[src/rtl/i2c_reg_target.sv]
// I2C write-only register target: 16-bit register / 16-bit value writes become one-cycle strobes.
// Define I2C_TGT_AUTOINC_EN to ACK further value pairs and write them to consecutive addresses.
module i2c_reg_target #(
  parameter logic [6:0] I2C_ADDR = 7'h0A,
  parameter int unsigned FILT_LEN = 3
) (
  input  logic        clk,
  input  logic        rst_n,
  input  logic        scl_i,
  input  logic        sda_i,
  output logic        sda_oe,
  output logic [15:0] wr_addr,
  output logic [15:0] wr_data,
  output logic        wr_stb,
  output logic        busy
);

`ifdef I2C_TGT_AUTOINC_EN
  localparam logic AUTOINC = 1'b1;
`else
  localparam logic AUTOINC = 1'b0;
`endif

  typedef enum logic [1:0] {ST_IDLE, ST_RX, ST_ACK, ST_IGNORE} state_t;

  // Index 0 = SCL, index 1 = SDA for the synchronizer/filter arrays.
  logic [1:0] sync1_q, sync1_d, sync2_q, sync2_d;
  logic [1:0] filt_q, filt_d, prev_q, prev_d;
  logic [2:0] cnt_q [2];
  logic [2:0] cnt_d [2];

  always_comb begin
    sync1_d = {sda_i, scl_i};
    sync2_d = sync1_q;
    prev_d  = filt_q;
    filt_d  = filt_q;
    for (int i = 0; i < 2; i++) begin
      cnt_d[i] = 3'd0;
      if (sync2_q[i] != filt_q[i]) begin
        if (cnt_q[i] == 3'(FILT_LEN - 1)) filt_d[i] = sync2_q[i];
        else cnt_d[i] = cnt_q[i] + 3'd1;
      end
    end
  end

  logic scl_f, sda_f, scl_rise, scl_fall, start_det, stop_det;
  assign scl_f     = filt_q[0];
  assign sda_f     = filt_q[1];
  assign scl_rise  = scl_f & ~prev_q[0];
  assign scl_fall  = ~scl_f & prev_q[0];
  assign start_det = scl_f & prev_q[0] & prev_q[1] & ~sda_f;
  assign stop_det  = scl_f & prev_q[0] & ~prev_q[1] & sda_f;

  state_t      state_q, state_d;
  logic [2:0]  bit_cnt_q, bit_cnt_d, byte_idx_q, byte_idx_d;
  logic        full_q, full_d, seq_q, seq_d, busy_q, busy_d;
  logic        stb_q, stb_d, oe_q, oe_d, ack;
  logic [7:0]  shift_q, shift_d, reg_hi_q, reg_hi_d, reg_lo_q, reg_lo_d, val_hi_q, val_hi_d;
  logic [15:0] wr_addr_q, wr_addr_d, wr_data_q, wr_data_d;

  always_comb begin
    state_d    = state_q;
    bit_cnt_d  = bit_cnt_q;
    byte_idx_d = byte_idx_q;
    full_d     = full_q;
    seq_d      = seq_q;
    busy_d     = busy_q;
    shift_d    = shift_q;
    reg_hi_d   = reg_hi_q;
    reg_lo_d   = reg_lo_q;
    val_hi_d   = val_hi_q;
    wr_addr_d  = wr_addr_q;
    wr_data_d  = wr_data_q;
    stb_d      = 1'b0;
    ack        = 1'b1;
    if (stop_det) begin
      state_d    = ST_IDLE;
      bit_cnt_d  = 3'd0;
      byte_idx_d = 3'd0;
      full_d     = 1'b0;
      seq_d      = 1'b0;
      busy_d     = 1'b0;
    end else if (start_det) begin
      state_d    = ST_RX;
      bit_cnt_d  = 3'd0;
      byte_idx_d = 3'd0;
      full_d     = 1'b0;
      seq_d      = 1'b0;
    end else begin
      case (state_q)
        ST_RX: begin
          if (scl_rise && !full_q) begin
            shift_d   = {shift_q[6:0], sda_f};
            bit_cnt_d = bit_cnt_q + 3'd1;
            if (bit_cnt_q == 3'd7) full_d = 1'b1;
          end else if (scl_fall && full_q) begin
            full_d = 1'b0;
            case (byte_idx_q)
              3'd0: begin
                ack    = (shift_q == {I2C_ADDR, 1'b0});
                busy_d = ack;
              end
              3'd1: reg_hi_d = shift_q;
              3'd2: reg_lo_d = shift_q;
              3'd3: val_hi_d = shift_q;
              3'd4: begin
                // A follow-on pair (auto-increment) targets the address after the last strobe.
                wr_addr_d = seq_q ? wr_addr_q + 16'd1 : {reg_hi_q, reg_lo_q};
                wr_data_d = {val_hi_q, shift_q};
                stb_d     = 1'b1;
                seq_d     = AUTOINC;
              end
              default: ack = 1'b0;
            endcase
            state_d = ack ? ST_ACK : ST_IGNORE;
          end
        end
        ST_ACK: begin
          if (scl_fall) begin
            state_d = ST_RX;
            if (byte_idx_q == 3'd4) byte_idx_d = AUTOINC ? 3'd3 : 3'd5;
            else byte_idx_d = byte_idx_q + 3'd1;
          end
        end
        default: ;
      endcase
    end
    oe_d = (state_d == ST_ACK);
  end

  always_ff @(posedge clk or negedge rst_n) begin
    if (!rst_n) begin
      sync1_q    <= 2'b11;
      sync2_q    <= 2'b11;
      filt_q     <= 2'b11;
      prev_q     <= 2'b11;
      cnt_q[0]   <= 3'd0;
      cnt_q[1]   <= 3'd0;
      state_q    <= ST_IDLE;
      bit_cnt_q  <= 3'd0;
      byte_idx_q <= 3'd0;
      full_q     <= 1'b0;
      seq_q      <= 1'b0;
      busy_q     <= 1'b0;
      shift_q    <= 8'd0;
      reg_hi_q   <= 8'd0;
      reg_lo_q   <= 8'd0;
      val_hi_q   <= 8'd0;
      wr_addr_q  <= 16'd0;
      wr_data_q  <= 16'd0;
      stb_q      <= 1'b0;
      oe_q       <= 1'b0;
    end else begin
      sync1_q    <= sync1_d;
      sync2_q    <= sync2_d;
      filt_q     <= filt_d;
      prev_q     <= prev_d;
      cnt_q[0]   <= cnt_d[0];
      cnt_q[1]   <= cnt_d[1];
      state_q    <= state_d;
      bit_cnt_q  <= bit_cnt_d;
      byte_idx_q <= byte_idx_d;
      full_q     <= full_d;
      seq_q      <= seq_d;
      busy_q     <= busy_d;
      shift_q    <= shift_d;
      reg_hi_q   <= reg_hi_d;
      reg_lo_q   <= reg_lo_d;
      val_hi_q   <= val_hi_d;
      wr_addr_q  <= wr_addr_d;
      wr_data_q  <= wr_data_d;
      stb_q      <= stb_d;
      oe_q       <= oe_d;
    end
  end

  assign sda_oe  = oe_q;
  assign wr_addr = wr_addr_q;
  assign wr_data = wr_data_q;
  assign wr_stb  = stb_q;
  assign busy    = busy_q;

endmodule

[config.mk]
export PLATFORM = ihp-sg13g2
export DESIGN_NAME = i2c_reg_target
export DESIGN_NICKNAME = d
export VERILOG_FILES = /design/src/rtl/i2c_reg_target.sv
export SDC_FILE = /design/constraint.sdc
export NUM_CORES = 1
export LEC_CHECK = 0
export ABC_AREA = 1
export BUFFER_PORTS_ARGS = -buffer_cell sg13g2_buf_2
export CAP_MARGIN = 10
export CORE_AREA = 24 24 145 148
export DETAILED_ROUTE_END_ITERATION = 10
export DIE_AREA = 0 0 169 172
export PLACE_DENSITY_LB_ADDON = 0.05
export SYNTH_ARGS = -nofsm -noshare
export SYNTH_HDL_FRONTEND = slang
export SYNTH_SLANG_ARGS = --single-unit
[constraint.sdc]
create_clock -name clk -period 0.9 [get_ports clk]
set_input_delay 0.18 -clock clk [delete_from_list [all_inputs] [get_ports clk]]
set_output_delay 0.18 -clock clk [all_outputs]
set_load 0.01 [all_outputs]
==> report_table.html, run 1 <==
<table>
<tr><th>Metric</th><th>Value</th></tr>
<tr><th colspan="2">Power and ir drop</th></tr>
<tr><td>Pwr/cell area</td><td>1200 mW/mm^2</td></tr>
<tr><td>Leak Pwr</td><td>0.451 uW</td></tr>
<tr><td>Worst voltage drop across the vdd grid</td><td>10.7 mV</td></tr>
<tr><th colspan="2">Status</th></tr>
<tr><td>Run status</td><td>complete, but fails checks</td></tr>
<tr><td>Violated checks</td><td>max-fanout violations, negative setup slack</td></tr>
<tr><th colspan="2">CTS</th></tr>
<tr><td>Number of CTS-inserted buffers</td><td>17</td></tr>
<tr><td>H-Tree Level Count</td><td>4</td></tr>
<tr><td>Buffers from clock root to sink, at most</td><td>2</td></tr>
<tr><td>Clock slew at the register clock pins of the worst setup and hold paths</td><td>0.04 ns</td></tr>
<tr><td>Clock insertion delay at the later pin of the skew report</td><td>0.33 ns</td></tr>
<tr><td>Master cell of the clock root buffer</td><td>buf_4</td></tr>
<tr><td>CTS tree</td><td>done</td></tr>
<tr><td>CTS Sinks</td><td>90</td></tr>
<tr><th colspan="2">Floorplan</th></tr>
<tr><td>Core footprint</td><td>0.0146 mm^2</td></tr>
<tr><td>Row Count</td><td>32</td></tr>
<tr><td>IO Count</td><td>39</td></tr>
<tr><td>Starting utilization of the core area</td><td>45.1%</td></tr>
<tr><td>Area of the die</td><td>0.0291 mm^2</td></tr>
<tr><td>Tap cell instance count</td><td>0</td></tr>
<tr><td>Height of the die</td><td>172 um</td></tr>
<tr><td>Die Wd</td><td>169 um</td></tr>
<tr><th colspan="2">Setup path</th></tr>
<tr><td>Reg-to-reg critical path endpoint</td><td>val_hi_q[6]</td></tr>
<tr><td>Slowest stage cell on the critical path</td><td>dfrbpq_2</td></tr>
<tr><td>Slowest stage delay, CP</td><td>0.19 ns</td></tr>
<tr><td>Register-to-register path setup slack</td><td>-0.14 ns</td></tr>
<tr><td>Largest fanout on the critical path</td><td>8</td></tr>
<tr><td>Origin of the critical flop-to-flop path</td><td>full_q</td></tr>
<tr><td>Class of the most critical setup path</td><td>reg -&gt; reg</td></tr>
<tr><td>Length in cells of the worst reg-to-reg path</td><td>8</td></tr>
<tr><td>Data required time of the worst path</td><td>1.09 ns</td></tr>
<tr><td>Arrival @ worst endpoint</td><td>1.24 ns</td></tr>
<tr><td>Startpoint type of the worst setup path</td><td>flip-flop</td></tr>
<tr><td>Cells along the critical path</td><td>inv_2 -&gt; nor3_2 -&gt; nand2_2 -&gt; nor2_2 -&gt; buf_1 -&gt; nand2b_2 -&gt; buf_4 -&gt; o21ai_1</td></tr>
<tr><td>Category of the worst setup path capture point</td><td>flip-flop</td></tr>
<tr><th colspan="2">Placed design</th></tr>
<tr><td>IO Port Bufs</td><td>38</td></tr>
<tr><td>DP Area</td><td>0.00762 mm^2</td></tr>
<tr><td>GP Congestion</td><td>0.486</td></tr>
<tr><td>HPWL after detailed placement</td><td>7740 um</td></tr>
<tr><td>Count of placed standard cells including taps</td><td>422</td></tr>
<tr><th colspan="2">Timing</th></tr>
<tr><td>Worst slew slack as a fraction of its limit</td><td>92.3%</td></tr>
<tr><td>Unrepaired setup endpoints after global routing</td><td>true</td></tr>
<tr><td>Period minus WS final</td><td>1.04 ns</td></tr>
<tr><td>Post-route clock period utilization</td><td>116%</td></tr>
<tr><td>Setup-failing EPs final</td><td>73</td></tr>
<tr><td>Maximum clock frequency</td><td>0.960 GHz</td></tr>
<tr><td>Slew at the pin closest to its max-slew limit</td><td>0.193 ns</td></tr>
<tr><td>Number of max-fanout violations in the final report</td><td>1</td></tr>
<tr><td>Number of endpoints with negative hold slack in the final report</td><td>0</td></tr>
<tr><td>Worst-case clock skew</td><td>0.00899 ns</td></tr>
<tr><td>Count of final max-slew check failures</td><td>0</td></tr>
<tr><td>Worst path setup slack after routing</td><td>-0.142 ns</td></tr>
<tr><th colspan="2">Logic synthesis</th></tr>
<tr><td>#FFs+latches synth</td><td>90</td></tr>
<tr><td>Gate count after technology mapping</td><td>318</td></tr>
<tr><td>Post-synth cell types</td><td>24</td></tr>
<tr><td>Combinational family with the most area after synthesis</td><td>simple AND/OR/NAND/NOR gates</td></tr>
<tr><td>Sequential share of the synthesized area</td><td>66.8%</td></tr>
<tr><td>Synth warnings</td><td>1</td></tr>
<tr><td>Compound-gate portion of the synthesized area</td><td>7.42%</td></tr>
<tr><td>Mapped Area</td><td>0.00660 mm^2</td></tr>
<tr><td>Post-synthesis mux area share</td><td>7.15%</td></tr>
<tr><td>Simple-gate share of the synthesized area</td><td>13.6%</td></tr>
<tr><td>Average size of a mapped cell</td><td>20.8 um^2</td></tr>
<tr><td>Post-synthesis xor/xnor area fraction</td><td>0.440%</td></tr>
<tr><td>Syn_nets</td><td>322</td></tr>
<tr><th colspan="2">Route</th></tr>
<tr><td>First DRT Iteration DRCs</td><td>77</td></tr>
<tr><td>Vias/cell</td><td>5.40</td></tr>
<tr><td>Vias post-DR</td><td>2,448</td></tr>
<tr><td>WL final</td><td>10,300 um</td></tr>
<tr><td>DR WL/cell</td><td>22.8 um</td></tr>
<tr><td>DRC Markers</td><td>0</td></tr>
<tr><td>DRT Metal2 WL</td><td>5560 um</td></tr>
<tr><td>Router iterations before antenna repair</td><td>4</td></tr>
<tr><td>Metal4 wire len</td><td>257 um</td></tr>
<tr><td>Wire length on Metal3</td><td>4500 um</td></tr>
<tr><td>DRT antenna net count</td><td>0</td></tr>
<tr><th colspan="2">GRT</th></tr>
<tr><td>Total GRT Usage</td><td>5.11%</td></tr>
<tr><td>Initial antenna violation count</td><td>0</td></tr>
<tr><td>GRT Residual Overflow</td><td>0</td></tr>
<tr><td>Largest net degree at the start of global routing</td><td>17</td></tr>
<tr><td>Via count of the first global-routing pass</td><td>2,663</td></tr>
<tr><td>Global-route wire length before repair</td><td>16,400 um</td></tr>
<tr><th colspan="2">Final layout</th></tr>
<tr><td>Final instance area</td><td>0.00825 mm^2</td></tr>
<tr><td>Flip-flop and latch area</td><td>0.00441 mm^2</td></tr>
<tr><td>Cell Count, Final, Fillers Out</td><td>453</td></tr>
<tr><td>Area of the multi-input gates</td><td>0.00194 mm^2</td></tr>
<tr><td>Total inserted antenna cells</td><td>0</td></tr>
<tr><td>Fraction of final layout cells with drive strength greater than 1</td><td>26.3%</td></tr>
<tr><td>Synthesis-to-finish area growth</td><td>25.0%</td></tr>
<tr><td>Number of nets in the finished design</td><td>453</td></tr>
<tr><td>Number of fill cells</td><td>789</td></tr>
<tr><th colspan="2">Min path</th></tr>
<tr><td>Kind of path behind the tightest hold check</td><td>in -&gt; async</td></tr>
<tr><th colspan="2">Job</th></tr>
<tr><td># Max-Cap Violations</td><td>0</td></tr>
</table>
stage by stage:
stage	total power [uW]	worst slack (ns)	utilization (%)	hold slack (ns)	TNS, ns
6_report	9870	-0.142	56.4	0.0867	-6.56
5_1_grt	10300	-0.247	56.4	0.0727	-12.08
4_1_cts	9890	-0.129	55.8	0.0650	-5.94
3_5_place_dp	7460	-0.115	52.1	0.189	-4.46
3_3_place_gp	7440	-0.0894	52.1	0.187	-3.61
2_1_floorplan	6850	-0.0575	-	0.184	-1.93
flip-flops by register name, indices dropped and copies added (netlist names), 2 cells and up:
name	cells
reg_hi_q	8
cnt_q	6
sync2_q	2
shift_q	8
byte_idx_q	3
wr_data	16
bit_cnt_q	3
state_q	2
prev_q	2
val_hi_q	8
wr_addr	16
filt_q	2
sync1_q	2
reg_lo_q	8
worst max path at each step:
stage / from / end / slack, ns / depth (start not counted)
6_report: full_q / val_hi_q[6] / -0.14 / 8
5_1_grt: full_q / reg_hi_q[6] / -0.25 / 7
4_1_cts: full_q / reg_lo_q[4] / -0.13 / 7
3_5_place_dp: full_q / reg_lo_q[4] / -0.12 / 7
3_3_place_gp: full_q / wr_addr[14] / -0.09 / 8
2_1_floorplan: filt_q[0] / reg_hi_q[1] / -0.06 / 8
kinds of logic (layout without fill, tap and decap cells):
logic type      Yosys count  after routing
simple gates            109            109
flops                    90             90
compound gates           54             54
buf+inv                  37            172
mux                      26             26
xor+xnor                  2              2
timing repair:
action	4_1_cts	5_1_grt
hold buffers	2	0
cloned	0	0
setup buffers	3	3
endpoints found under the hold margin	2	0
resized for setup	13	14
endpoints found under the setup margin	75	76
pin swaps	5	4
synth_stat cells, drive strengths merged:
| library cell | instances | area share, % |
|---|---|---|
| dfrbpq | 90 | 67 |
| o21ai | 43 | 5.9 |
| nor2 | 15 | 1.8 |
| nor2b | 6 | 0.88 |
| nand2 | 62 | 7.0 |
| buf | 10 | 2.3 |
| and2 | 2 | 0.27 |
| mux2 | 26 | 7.1 |
| a21oi | 11 | 1.5 |
| nor3 | 11 | 1.7 |
| inv | 27 | 2.3 |
| nand3 | 4 | 0.55 |
| nand2b | 6 | 0.91 |
| nand4 | 3 | 0.49 |
| xnor2 | 2 | 0.44 |
cell type report:
type | count | area share, %
inverter | 27 | 1.98
multi-input combinational | 191 | 23.5
sequential | 90 | 53.5
timing repair buffer | 122 | 15.9
clock inverter | 6 | 0.396
clock buffer | 17 | 4.75
worst max-delay path, delay by kind of cell (launching register included):
kind / cells / cell delay, ns
AND/OR/NAND/NOR: 4 / 0.38
buffers and inverters: 3 / 0.23
flip-flops: 1 / 0.19
AO/OA/AOI/OAI: 1 / 0.10
power by group:
part	internal, uW	total, uW	switching, uW
sequential	5980	6140	158
clock	1360	2330	969
combinational	598	1400	802
total	7940	9870	1930
metal layers:
metal	track usage [%]	share of wire (%)	vias to the layer above
Metal5	0	0	-
Metal4	0	2.5	0
Metal3	8.20	44	23
Metal2	12.8	54	1037
Metal1	-	-	1388
layout by cell type (no fill, tap or decap), types with 9 or more instances in the layout:
cell type and instances:
nor2_1 9, o21ai_1 43, dfrbpq_1 88, a21oi_1 10
nand2_1 53, buf_4 10, buf_2 50, mux2_1 26
buf_1 47, buf_8 29, nand2_2 9, inv_1 28
Power figures use the tool's default switching activity.
==> run 2, diff against run 1 <==
--- a/config.mk
+++ b/config.mk
@@ -12,6 +12,7 @@
 export DETAILED_ROUTE_END_ITERATION = 10
 export DIE_AREA = 0 0 169 172
 export PLACE_DENSITY_LB_ADDON = 0.05
+export SETUP_SLACK_MARGIN = 0.15
 export SYNTH_ARGS = -nofsm -noshare
 export SYNTH_HDL_FRONTEND = slang
 export SYNTH_SLANG_ARGS = --single-unit
==> run 2 against run 1 <==
  * The run still ends with max-fanout violations, negative setup slack unresolved
  * Largest power group unchanged
  * Critical endpoint is now wr_addr[8]
  * Cell count is 13% higher
  * Setup slack improved by 0.0061 ns
  * Worst hold slack improved by 0.0023 ns
==> report_table.html, run 2 (synthesis results as in run 1) <==
<table>
<tr><th>Metric</th><th>Value</th></tr>
<tr><th colspan="2">Floorplan</th></tr>
<tr><td>Starting utilization of the core area</td><td>45.1% (unchanged)</td></tr>
<tr><td>Area of the die</td><td>0.0291 mm^2 (unchanged)</td></tr>
<tr><td>Height of the die</td><td>172 um (unchanged)</td></tr>
<tr><td>Core footprint</td><td>0.0146 mm^2 (unchanged)</td></tr>
<tr><td>IO Count</td><td>39 (unchanged)</td></tr>
<tr><td>Row Count</td><td>32 (unchanged)</td></tr>
<tr><td>Tap cell instance count</td><td>0 (unchanged)</td></tr>
<tr><td>Die Wd</td><td>169 um (unchanged)</td></tr>
<tr><th colspan="2">Final layout</th></tr>
<tr><td>Fraction of final layout cells with drive strength greater than 1</td><td>26.9% (+0.59 points)</td></tr>
<tr><td>Commonest non-fill, non-tap cell in the layout</td><td>buf_1</td></tr>
<tr><td>Number of nets in the finished design</td><td>501 (+11%)</td></tr>
<tr><td>Highest-count cells in the layout ignoring fill and taps</td><td>buf_1, dfrbpq_1, nand2_1, buf_2, o21ai_1</td></tr>
<tr><td>Total inserted antenna cells</td><td>0 (unchanged)</td></tr>
<tr><td>Synthesis-to-finish area growth</td><td>34.4%</td></tr>
<tr><td>Number of fill cells</td><td>746 (-5.4%)</td></tr>
<tr><td>Utilization of the core after routing</td><td>60.6% (+4.2 points)</td></tr>
<tr><th colspan="2">Setup path</th></tr>
<tr><td>Largest fanout on the critical path</td><td>8 (unchanged)</td></tr>
<tr><td>Reg-to-reg critical path endpoint</td><td>wr_addr[8]</td></tr>
<tr><td>Category of the worst setup path capture point</td><td>flip-flop</td></tr>
<tr><td>Arrival @ worst endpoint</td><td>1.26 ns (+0.02 ns)</td></tr>
<tr><td>Register-to-register path setup slack</td><td>-0.14 ns (about the same)</td></tr>
<tr><td>Data required time of the worst path</td><td>1.12 ns (+0.03 ns)</td></tr>
<tr><td>Endpoint of the most critical setup path</td><td>wr_addr[8]</td></tr>
<tr><td>Length in cells of the worst reg-to-reg path</td><td>9 (+1)</td></tr>
<tr><td>Class of the most critical setup path</td><td>reg -&gt; reg</td></tr>
<tr><td>Origin of the critical flop-to-flop path</td><td>full_q</td></tr>
<tr><td>Launching element of the worst setup path</td><td>full_q</td></tr>
<tr><td>Startpoint type of the worst setup path</td><td>flip-flop</td></tr>
<tr><th colspan="2">Min path</th></tr>
<tr><td>Kind of path behind the tightest hold check</td><td>in -&gt; async</td></tr>
<tr><th colspan="2">Placed design</th></tr>
<tr><td>IO Port Bufs</td><td>38 (unchanged)</td></tr>
<tr><td>Pre-CTS WS</td><td>-0.105 ns (+0.0101 ns)</td></tr>
<tr><td>GP Congestion</td><td>0.490 (+1.0%)</td></tr>
<tr><td>HPWL after detailed placement</td><td>7910 um (+2.2%)</td></tr>
<tr><th colspan="2">Status</th></tr>
<tr><td>Run status</td><td>complete, but fails checks</td></tr>
<tr><td>Violated checks</td><td>max-fanout violations, negative setup slack</td></tr>
<tr><th colspan="2">Power and ir drop</th></tr>
<tr><td>Leak Pwr</td><td>0.424 uW (-5.9%)</td></tr>
<tr><td>Worst voltage drop across the vdd grid</td><td>14.4 mV (+34%)</td></tr>
<tr><td>Pwr/cell area</td><td>1130 mW/mm^2 (-5.9%)</td></tr>
<tr><th colspan="2">Timing</th></tr>
<tr><td>Number of endpoints with negative hold slack in the final report</td><td>0 (unchanged)</td></tr>
<tr><td>Worst path setup slack after routing</td><td>-0.135 ns (+0.00610 ns)</td></tr>
<tr><td>Worst-case clock skew</td><td>0.00393 ns (-0.00506 ns)</td></tr>
<tr><td>Setup TNS</td><td>-6.26 ns (+0.306 ns)</td></tr>
<tr><td>Worst slew slack as a fraction of its limit</td><td>91.2% (-1.1 points)</td></tr>
<tr><td>Unrepaired setup endpoints after global routing</td><td>true</td></tr>
<tr><td>Maximum clock frequency</td><td>0.966 GHz (+0.59%)</td></tr>
<tr><td>Period minus WS final</td><td>1.04 ns (-0.00610 ns)</td></tr>
<tr><td>Post-route clock period utilization</td><td>115% (-0.68 points)</td></tr>
<tr><td>Slew at the pin closest to its max-slew limit</td><td>0.220 ns (+0.0278 ns)</td></tr>
<tr><td>Count of final max-slew check failures</td><td>0 (unchanged)</td></tr>
<tr><td>Number of max-fanout violations in the final report</td><td>1 (unchanged)</td></tr>
<tr><td>Setup-failing EPs final</td><td>71 (-2.7%)</td></tr>
<tr><td>Worst slack on hold paths</td><td>0.0890 ns (+0.00228 ns)</td></tr>
<tr><th colspan="2">Route</th></tr>
<tr><td>WL final</td><td>11,100 um (+7.4%)</td></tr>
<tr><td>First DRT Iteration DRCs</td><td>134 (+74%)</td></tr>
<tr><td>DRT antenna net count</td><td>0 (unchanged)</td></tr>
<tr><td>Vias post-DR</td><td>2,605 (+6.4%)</td></tr>
<tr><td>Vias/cell</td><td>5.11 (-5.5%)</td></tr>
<tr><td>Wire length on Metal3</td><td>4890 um (+8.7%)</td></tr>
<tr><td>Router iterations before antenna repair</td><td>4 (unchanged)</td></tr>
<tr><td>Metal4 wire len</td><td>32 um (-88%)</td></tr>
<tr><td>DRC Markers</td><td>0 (unchanged)</td></tr>
<tr><td>DR WL/cell</td><td>21.7 um (-4.6%)</td></tr>
<tr><td>DRT Metal2 WL</td><td>6160 um (+11%)</td></tr>
<tr><th colspan="2">CTS</th></tr>
<tr><td>Number of CTS-inserted buffers</td><td>17 (unchanged)</td></tr>
<tr><td>H-Tree Level Count</td><td>4 (unchanged)</td></tr>
<tr><td>CTS tree</td><td>done</td></tr>
<tr><td>Clock slew at the register clock pins of the worst setup and hold paths</td><td>0.04 ns (about the same)</td></tr>
<tr><td>Buffers from clock root to sink, at most</td><td>2 (unchanged)</td></tr>
<tr><td>Clock insertion delay at the later pin of the skew report</td><td>0.34 ns (about the same)</td></tr>
<tr><td>Master cell of the clock root buffer</td><td>buf_4</td></tr>
<tr><td>CTS Sinks</td><td>90 (unchanged)</td></tr>
<tr><th colspan="2">GRT</th></tr>
<tr><td>Total GRT Usage</td><td>5.54% (+0.43 points)</td></tr>
<tr><td>GRT Residual Overflow</td><td>0 (unchanged)</td></tr>
<tr><td>Initial antenna violation count</td><td>0 (unchanged)</td></tr>
<tr><td>Via count of the first global-routing pass</td><td>2,831 (+6.3%)</td></tr>
<tr><td>Largest net degree at the start of global routing</td><td>17 (unchanged)</td></tr>
<tr><td>Global-route wire length before repair</td><td>18,000 um (+9.9%)</td></tr>
<tr><th colspan="2">Job</th></tr>
<tr><td># Max-Cap Violations</td><td>0 (unchanged)</td></tr>
</table>
run 2: changes by cell type in the layout (fill, tap and decap cells not counted), moves of 3 or more:
cell      change
dfrbpq_1      -7
inv_2         +3
buf_2         -6
buf_8         +7
dfrbpq_2      +7
buf_1        +49
buf_4         +6
run 2: critical path, cell delays in order, from the launching register on:
cell	delay [ns]
dfrbpq_2	0.19
inv_2	0.03
nor3_2	0.10
nand2_2	0.08
buf_1	0.09
inv_2	0.03
nand2_2	0.07
buf_8	0.12
buf_8	0.08
mux2_1	0.13
run 2: routing by layer:
layer | GRT usage, % | vias to the layer above | part of all wire (%)
Metal1 | - | 1499 | -
Metal2 | 13.8 | 1100 | 56
Metal3 | 8.94 | 6 | 44
Metal4 | 0 | 0 | 0.29
Metal5 | 0 | - | 0
run 2: layout make-up:
| type | instances | area, um^2 | area share [%] |
|---|---|---|---|
| Timing Repair Buffer | 170 | 1840 | 20.8 |
| Clock inverter | 6 | 32.7 | 0.368 |
| Sequential cell | 90 | 4430 | 49.9 |
| Clock buffer | 26 | 457 | 5.16 |
| Multi-Input combinational cell | 191 | 1950 | 21.9 |
| Inverter | 27 | 163 | 1.84 |
run 2: what timing repair did:
action | in CTS | in global routing
pin swaps | 7 | 3
endpoints found under the hold margin | 2 | 0
setup buffers | 36 | 14
gates resized for setup | 25 | 21
hold buffers | 2 | 0
setup endpoints to repair | 111 | 111
gates cloned | 0 | 0
run 2: metrics by stage:
stage | instance area, um^2 | std cells | total power, uW
after floorplan | 6660 | 318 | 6870
after detailed placement | 7670 | 426 | 7470
after global placement | 7670 | 426 | 7460
after global routing | 8870 | 510 | 10500
after CTS | 8570 | 496 | 10000
final | 8870 | 510 | 9980
run 2: worst min-delay path by stage:
stage / to / slack (ns) / start
final: reg_hi_q[6] / 0.09 / rst_n
after global routing: reg_hi_q[6] / 0.07 / rst_n
after CTS: reg_hi_q[6] / 0.08 / rst_n
after detailed placement: sync2_q[0] / 0.19 / sync1_q[0]
after global placement: sync2_q[0] / 0.18 / sync1_q[0]
after floorplan: sync2_q[0] / 0.18 / sync1_q[0]
run 2: power by group:
| group | internal, uW | switching, uW |
|---|---|---|
| Combinational | 579 | 776 |
| Clock | 1470 | 1010 |
| Sequential | 5990 | 156 |
| Total | 8040 | 1950 |
==> run 3, diff against run 2 <==
--- a/config.mk
+++ b/config.mk
@@ -11,7 +11,7 @@
 export CORE_AREA = 24 24 145 148
 export DETAILED_ROUTE_END_ITERATION = 10
 export DIE_AREA = 0 0 169 172
-export PLACE_DENSITY_LB_ADDON = 0.05
+export PLACE_DENSITY = 0.69
 export SETUP_SLACK_MARGIN = 0.15
 export SYNTH_ARGS = -nofsm -noshare
 export SYNTH_HDL_FRONTEND = slang
==> run 3 against run 2 <==
  * The flow still finishes with violations (max-fanout violations, negative setup slack)
  * Die area unchanged
  * Routed wire length increased by 6.1%
  * Clock skew increased by 0.0036 ns
  * Critical path type unchanged
  * Non-clock buffer count increased by 8
==> report_table.html, run 3 (synthesis results as in run 1) <==
<table>
<tr><th>Metric</th><th>Value</th></tr>
<tr><th colspan="2">Setup path</th></tr>
<tr><td>Data required time of the worst path</td><td>1.11 ns (about the same)</td></tr>
<tr><td>Reg-to-reg critical path endpoint</td><td>wr_addr[6]</td></tr>
<tr><td>Category of the worst setup path capture point</td><td>flip-flop</td></tr>
<tr><td>Largest fanout on the critical path</td><td>8 (unchanged)</td></tr>
<tr><td>Arrival @ worst endpoint</td><td>1.25 ns (about the same)</td></tr>
<tr><td>Startpoint type of the worst setup path</td><td>flip-flop</td></tr>
<tr><td>Origin of the critical flop-to-flop path</td><td>full_q</td></tr>
<tr><td>Slowest stage cell on the critical path</td><td>dfrbpq_2</td></tr>
<tr><td>Class of the most critical setup path</td><td>reg -&gt; reg</td></tr>
<tr><td>Register-to-register path setup slack</td><td>-0.14 ns (about the same)</td></tr>
<tr><td>Slowest stage delay, CP</td><td>0.19 ns (about the same)</td></tr>
<tr><td>Cells along the critical path</td><td>inv_2 -&gt; nor3_2 -&gt; nand2_2 -&gt; buf_1 -&gt; inv_2 -&gt; nand2_2 -&gt; buf_8 -&gt; buf_8 -&gt; mux2_1</td></tr>
<tr><td>Length in cells of the worst reg-to-reg path</td><td>9 (unchanged)</td></tr>
<tr><th colspan="2">Floorplan</th></tr>
<tr><td>Area of the die</td><td>0.0291 mm^2 (unchanged)</td></tr>
<tr><td>Starting utilization of the core area</td><td>45.1% (unchanged)</td></tr>
<tr><td>Tap cell instance count</td><td>0 (unchanged)</td></tr>
<tr><td>Core footprint</td><td>0.0146 mm^2 (unchanged)</td></tr>
<tr><td>Row Count</td><td>32 (unchanged)</td></tr>
<tr><td>Die Wd</td><td>169 um (unchanged)</td></tr>
<tr><td>IO Count</td><td>39 (unchanged)</td></tr>
<tr><td>Height of the die</td><td>172 um (unchanged)</td></tr>
<tr><th colspan="2">CTS</th></tr>
<tr><td>CTS tree</td><td>done</td></tr>
<tr><td>Master cell of the clock root buffer</td><td>buf_4</td></tr>
<tr><td>H-Tree Level Count</td><td>4 (unchanged)</td></tr>
<tr><td>Clock insertion delay at the later pin of the skew report</td><td>0.33 ns (about the same)</td></tr>
<tr><td>Number of CTS-inserted buffers</td><td>17 (unchanged)</td></tr>
<tr><td>Buffers from clock root to sink, at most</td><td>2 (unchanged)</td></tr>
<tr><td>CTS Sinks</td><td>90 (unchanged)</td></tr>
<tr><td>Clock slew at the register clock pins of the worst setup and hold paths</td><td>0.04 ns (about the same)</td></tr>
<tr><th colspan="2">Power and ir drop</th></tr>
<tr><td>Clock network fraction of design power</td><td>24.6% (-0.3 points)</td></tr>
<tr><td>Fraction of power spent switching nets</td><td>20.2% (+0.67 points)</td></tr>
<tr><td>Worst voltage drop across the vdd grid</td><td>34.8 mV (+140%)</td></tr>
<tr><td>Pwr/cell area</td><td>1140 mW/mm^2 (+1.2%)</td></tr>
<tr><td>Flop pwr share</td><td>60.5% (-1.0 points)</td></tr>
<tr><td>Part of the power in combinational logic</td><td>14.8% (+1.2 points)</td></tr>
<tr><td>Leak Pwr</td><td>0.428 uW (+0.91%)</td></tr>
<tr><td>Total net switching power</td><td>2050 uW (+5.1%)</td></tr>
<tr><td>Cell Int Power</td><td>8100 uW (+0.80%)</td></tr>
<tr><th colspan="2">GRT</th></tr>
<tr><td>Largest net degree at the start of global routing</td><td>17 (unchanged)</td></tr>
<tr><td>Via count of the first global-routing pass</td><td>2,768 (-2.2%)</td></tr>
<tr><td>Initial antenna violation count</td><td>0 (unchanged)</td></tr>
<tr><td>GRT Residual Overflow</td><td>0 (unchanged)</td></tr>
<tr><td>Total GRT Usage</td><td>5.52% (-0.021 points)</td></tr>
<tr><td>Global-route wire length before repair</td><td>18,100 um (+0.32%)</td></tr>
<tr><th colspan="2">Timing</th></tr>
<tr><td>Post-route clock period utilization</td><td>115% (+0.42 points)</td></tr>
<tr><td>Worst-case clock skew</td><td>0.00749 ns (+0.00357 ns)</td></tr>
<tr><td>Maximum clock frequency</td><td>0.962 GHz (-0.36%)</td></tr>
<tr><td>Worst path setup slack after routing</td><td>-0.139 ns (-0.00374 ns)</td></tr>
<tr><td>Period minus WS final</td><td>1.04 ns (+0.00374 ns)</td></tr>
<tr><td>Setup-failing EPs final</td><td>75 (+5.6%)</td></tr>
<tr><td>Number of endpoints with negative hold slack in the final report</td><td>0 (unchanged)</td></tr>
<tr><td>Count of final max-slew check failures</td><td>0 (unchanged)</td></tr>
<tr><td>Unrepaired setup endpoints after global routing</td><td>true</td></tr>
<tr><td>Slew at the pin closest to its max-slew limit</td><td>0.219 ns (-0.00104 ns)</td></tr>
<tr><td>Worst slew slack as a fraction of its limit</td><td>91.3% (about the same)</td></tr>
<tr><td>Number of max-fanout violations in the final report</td><td>1 (unchanged)</td></tr>
<tr><th colspan="2">Final layout</th></tr>
<tr><td>Fraction of final layout cells with drive strength greater than 1</td><td>26.6% (-0.22 points)</td></tr>
<tr><td>Highest-count cells in the layout ignoring fill and taps</td><td>buf_1, dfrbpq_1, nand2_1, buf_2, o21ai_1</td></tr>
<tr><td>Number of fill cells</td><td>711 (-4.7%)</td></tr>
<tr><td>Final instance area</td><td>0.00891 mm^2 (+0.47%)</td></tr>
<tr><td>Utilization of the core after routing</td><td>60.9% (+0.29 points)</td></tr>
<tr><td>Number of nets in the finished design</td><td>509 (+1.6%)</td></tr>
<tr><td>Commonest non-fill, non-tap cell in the layout</td><td>buf_1</td></tr>
<tr><td>Total inserted antenna cells</td><td>0 (unchanged)</td></tr>
<tr><td>Synthesis-to-finish area growth</td><td>35.0%</td></tr>
<tr><th colspan="2">Placed design</th></tr>
<tr><td>IO Port Bufs</td><td>38 (unchanged)</td></tr>
<tr><td>GP Congestion</td><td>0.495 (+0.98%)</td></tr>
<tr><td>DP Area</td><td>0.00763 mm^2 (-0.50%)</td></tr>
<tr><td>HPWL after detailed placement</td><td>8260 um (+4.4%)</td></tr>
<tr><th colspan="2">Job</th></tr>
<tr><td># Max-Cap Violations</td><td>0 (unchanged)</td></tr>
<tr><th colspan="2">Route</th></tr>
<tr><td>WL final</td><td>11,800 um (+6.1%)</td></tr>
<tr><td>Router iterations before antenna repair</td><td>4 (unchanged)</td></tr>
<tr><td>Vias/cell</td><td>5.36 (+5.0%)</td></tr>
<tr><td>First DRT Iteration DRCs</td><td>115 (-14%)</td></tr>
<tr><td>DRT antenna net count</td><td>0 (unchanged)</td></tr>
<tr><td>DRC Markers</td><td>0 (unchanged)</td></tr>
<tr><td>Vias post-DR</td><td>2,778 (+6.6%)</td></tr>
<tr><td>DR WL/cell</td><td>22.7 um (+4.4%)</td></tr>
<tr><th colspan="2">Status</th></tr>
<tr><td>Run status</td><td>complete, but fails checks</td></tr>
<tr><td>Violated checks</td><td>max-fanout violations, negative setup slack</td></tr>
<tr><th colspan="2">Min path</th></tr>
<tr><td>Kind of path behind the tightest hold check</td><td>in -&gt; async</td></tr>
</table>
## run 3: cell count changes in the layout (fill, tap and decap cells not counted), sizes merged
cell	before	now
buf	194	202
## run 3: metal layers
layer	vias up	track usage, %	wire, um
Metal4	2	0	253
Metal3	44	8.30	4650
Metal2	1221	14.6	6850
Metal1	1511	-	-
Metal5	-	0	10
## run 3: power groups by stage
stage	logic (uW)	registers, uW	clock network [uW]
global route	1680	6170	2710
finish	1510	6140	2500
CTS	1410	6140	2550
floorplan	679	6190	0
detailed placement	1300	6200	0
global placement	1250	6180	0
## run 3: stage by stage
stage	setup TNS [ns]	setup slack (ns)	instances	power (uW)	hold WS [ns]
final	-6.58	-0.139	518	10100	0.124
after global routing	-11.40	-0.201	518	10500	0.0948
after CTS	-3.41	-0.119	502	10100	0.111
after detailed placement	-6.79	-0.129	426	7500	0.189
after global placement	-4.08	-0.0922	425	7440	0.185
after floorplan	-1.92	-0.0573	318	6870	0.184
## run 3: critical path: cells and delay by family, from the launching register on
kind                   cells  cell delay [ns]
DFF                        1             0.19
muxes                      1             0.14
and+or+nand+nor            3             0.26
buffers and inverters      5             0.33
## run 3: cell type report
type | count | area [um^2] | area share, %
clock inverters | 6 | 32.7 | 0.367
flip-flops and latches | 90 | 4430 | 49.7
multi-input cells | 191 | 1970 | 22.1
inverters | 27 | 160 | 1.79
repair buffers | 178 | 1860 | 20.9
clock buffers | 26 | 457 | 5.13
## run 3: worst max path at each step
stage,from,endpoint,slack [ns],cells past startpoint
after CTS,full_q,reg_lo_q[3],-0.12,7
after global routing,prev_q[0],full_q,-0.20,8
after detailed placement,full_q,wr_addr[6],-0.13,7
after global placement,full_q,wr_addr[14],-0.09,7
final,full_q,wr_addr[6],-0.14,9
after floorplan,filt_q[0],reg_hi_q[1],-0.06,8
## run 3: repair_timing
| item | CTS | global route |
|---|---|---|
| hold buffers | 2 | 0 |
| pin swaps | 6 | 9 |
| hold endpoints to repair | 2 | 0 |
| endpoints found under the setup margin | 111 | 113 |
| resized for setup | 34 | 25 |
| setup buffers | 42 | 16 |
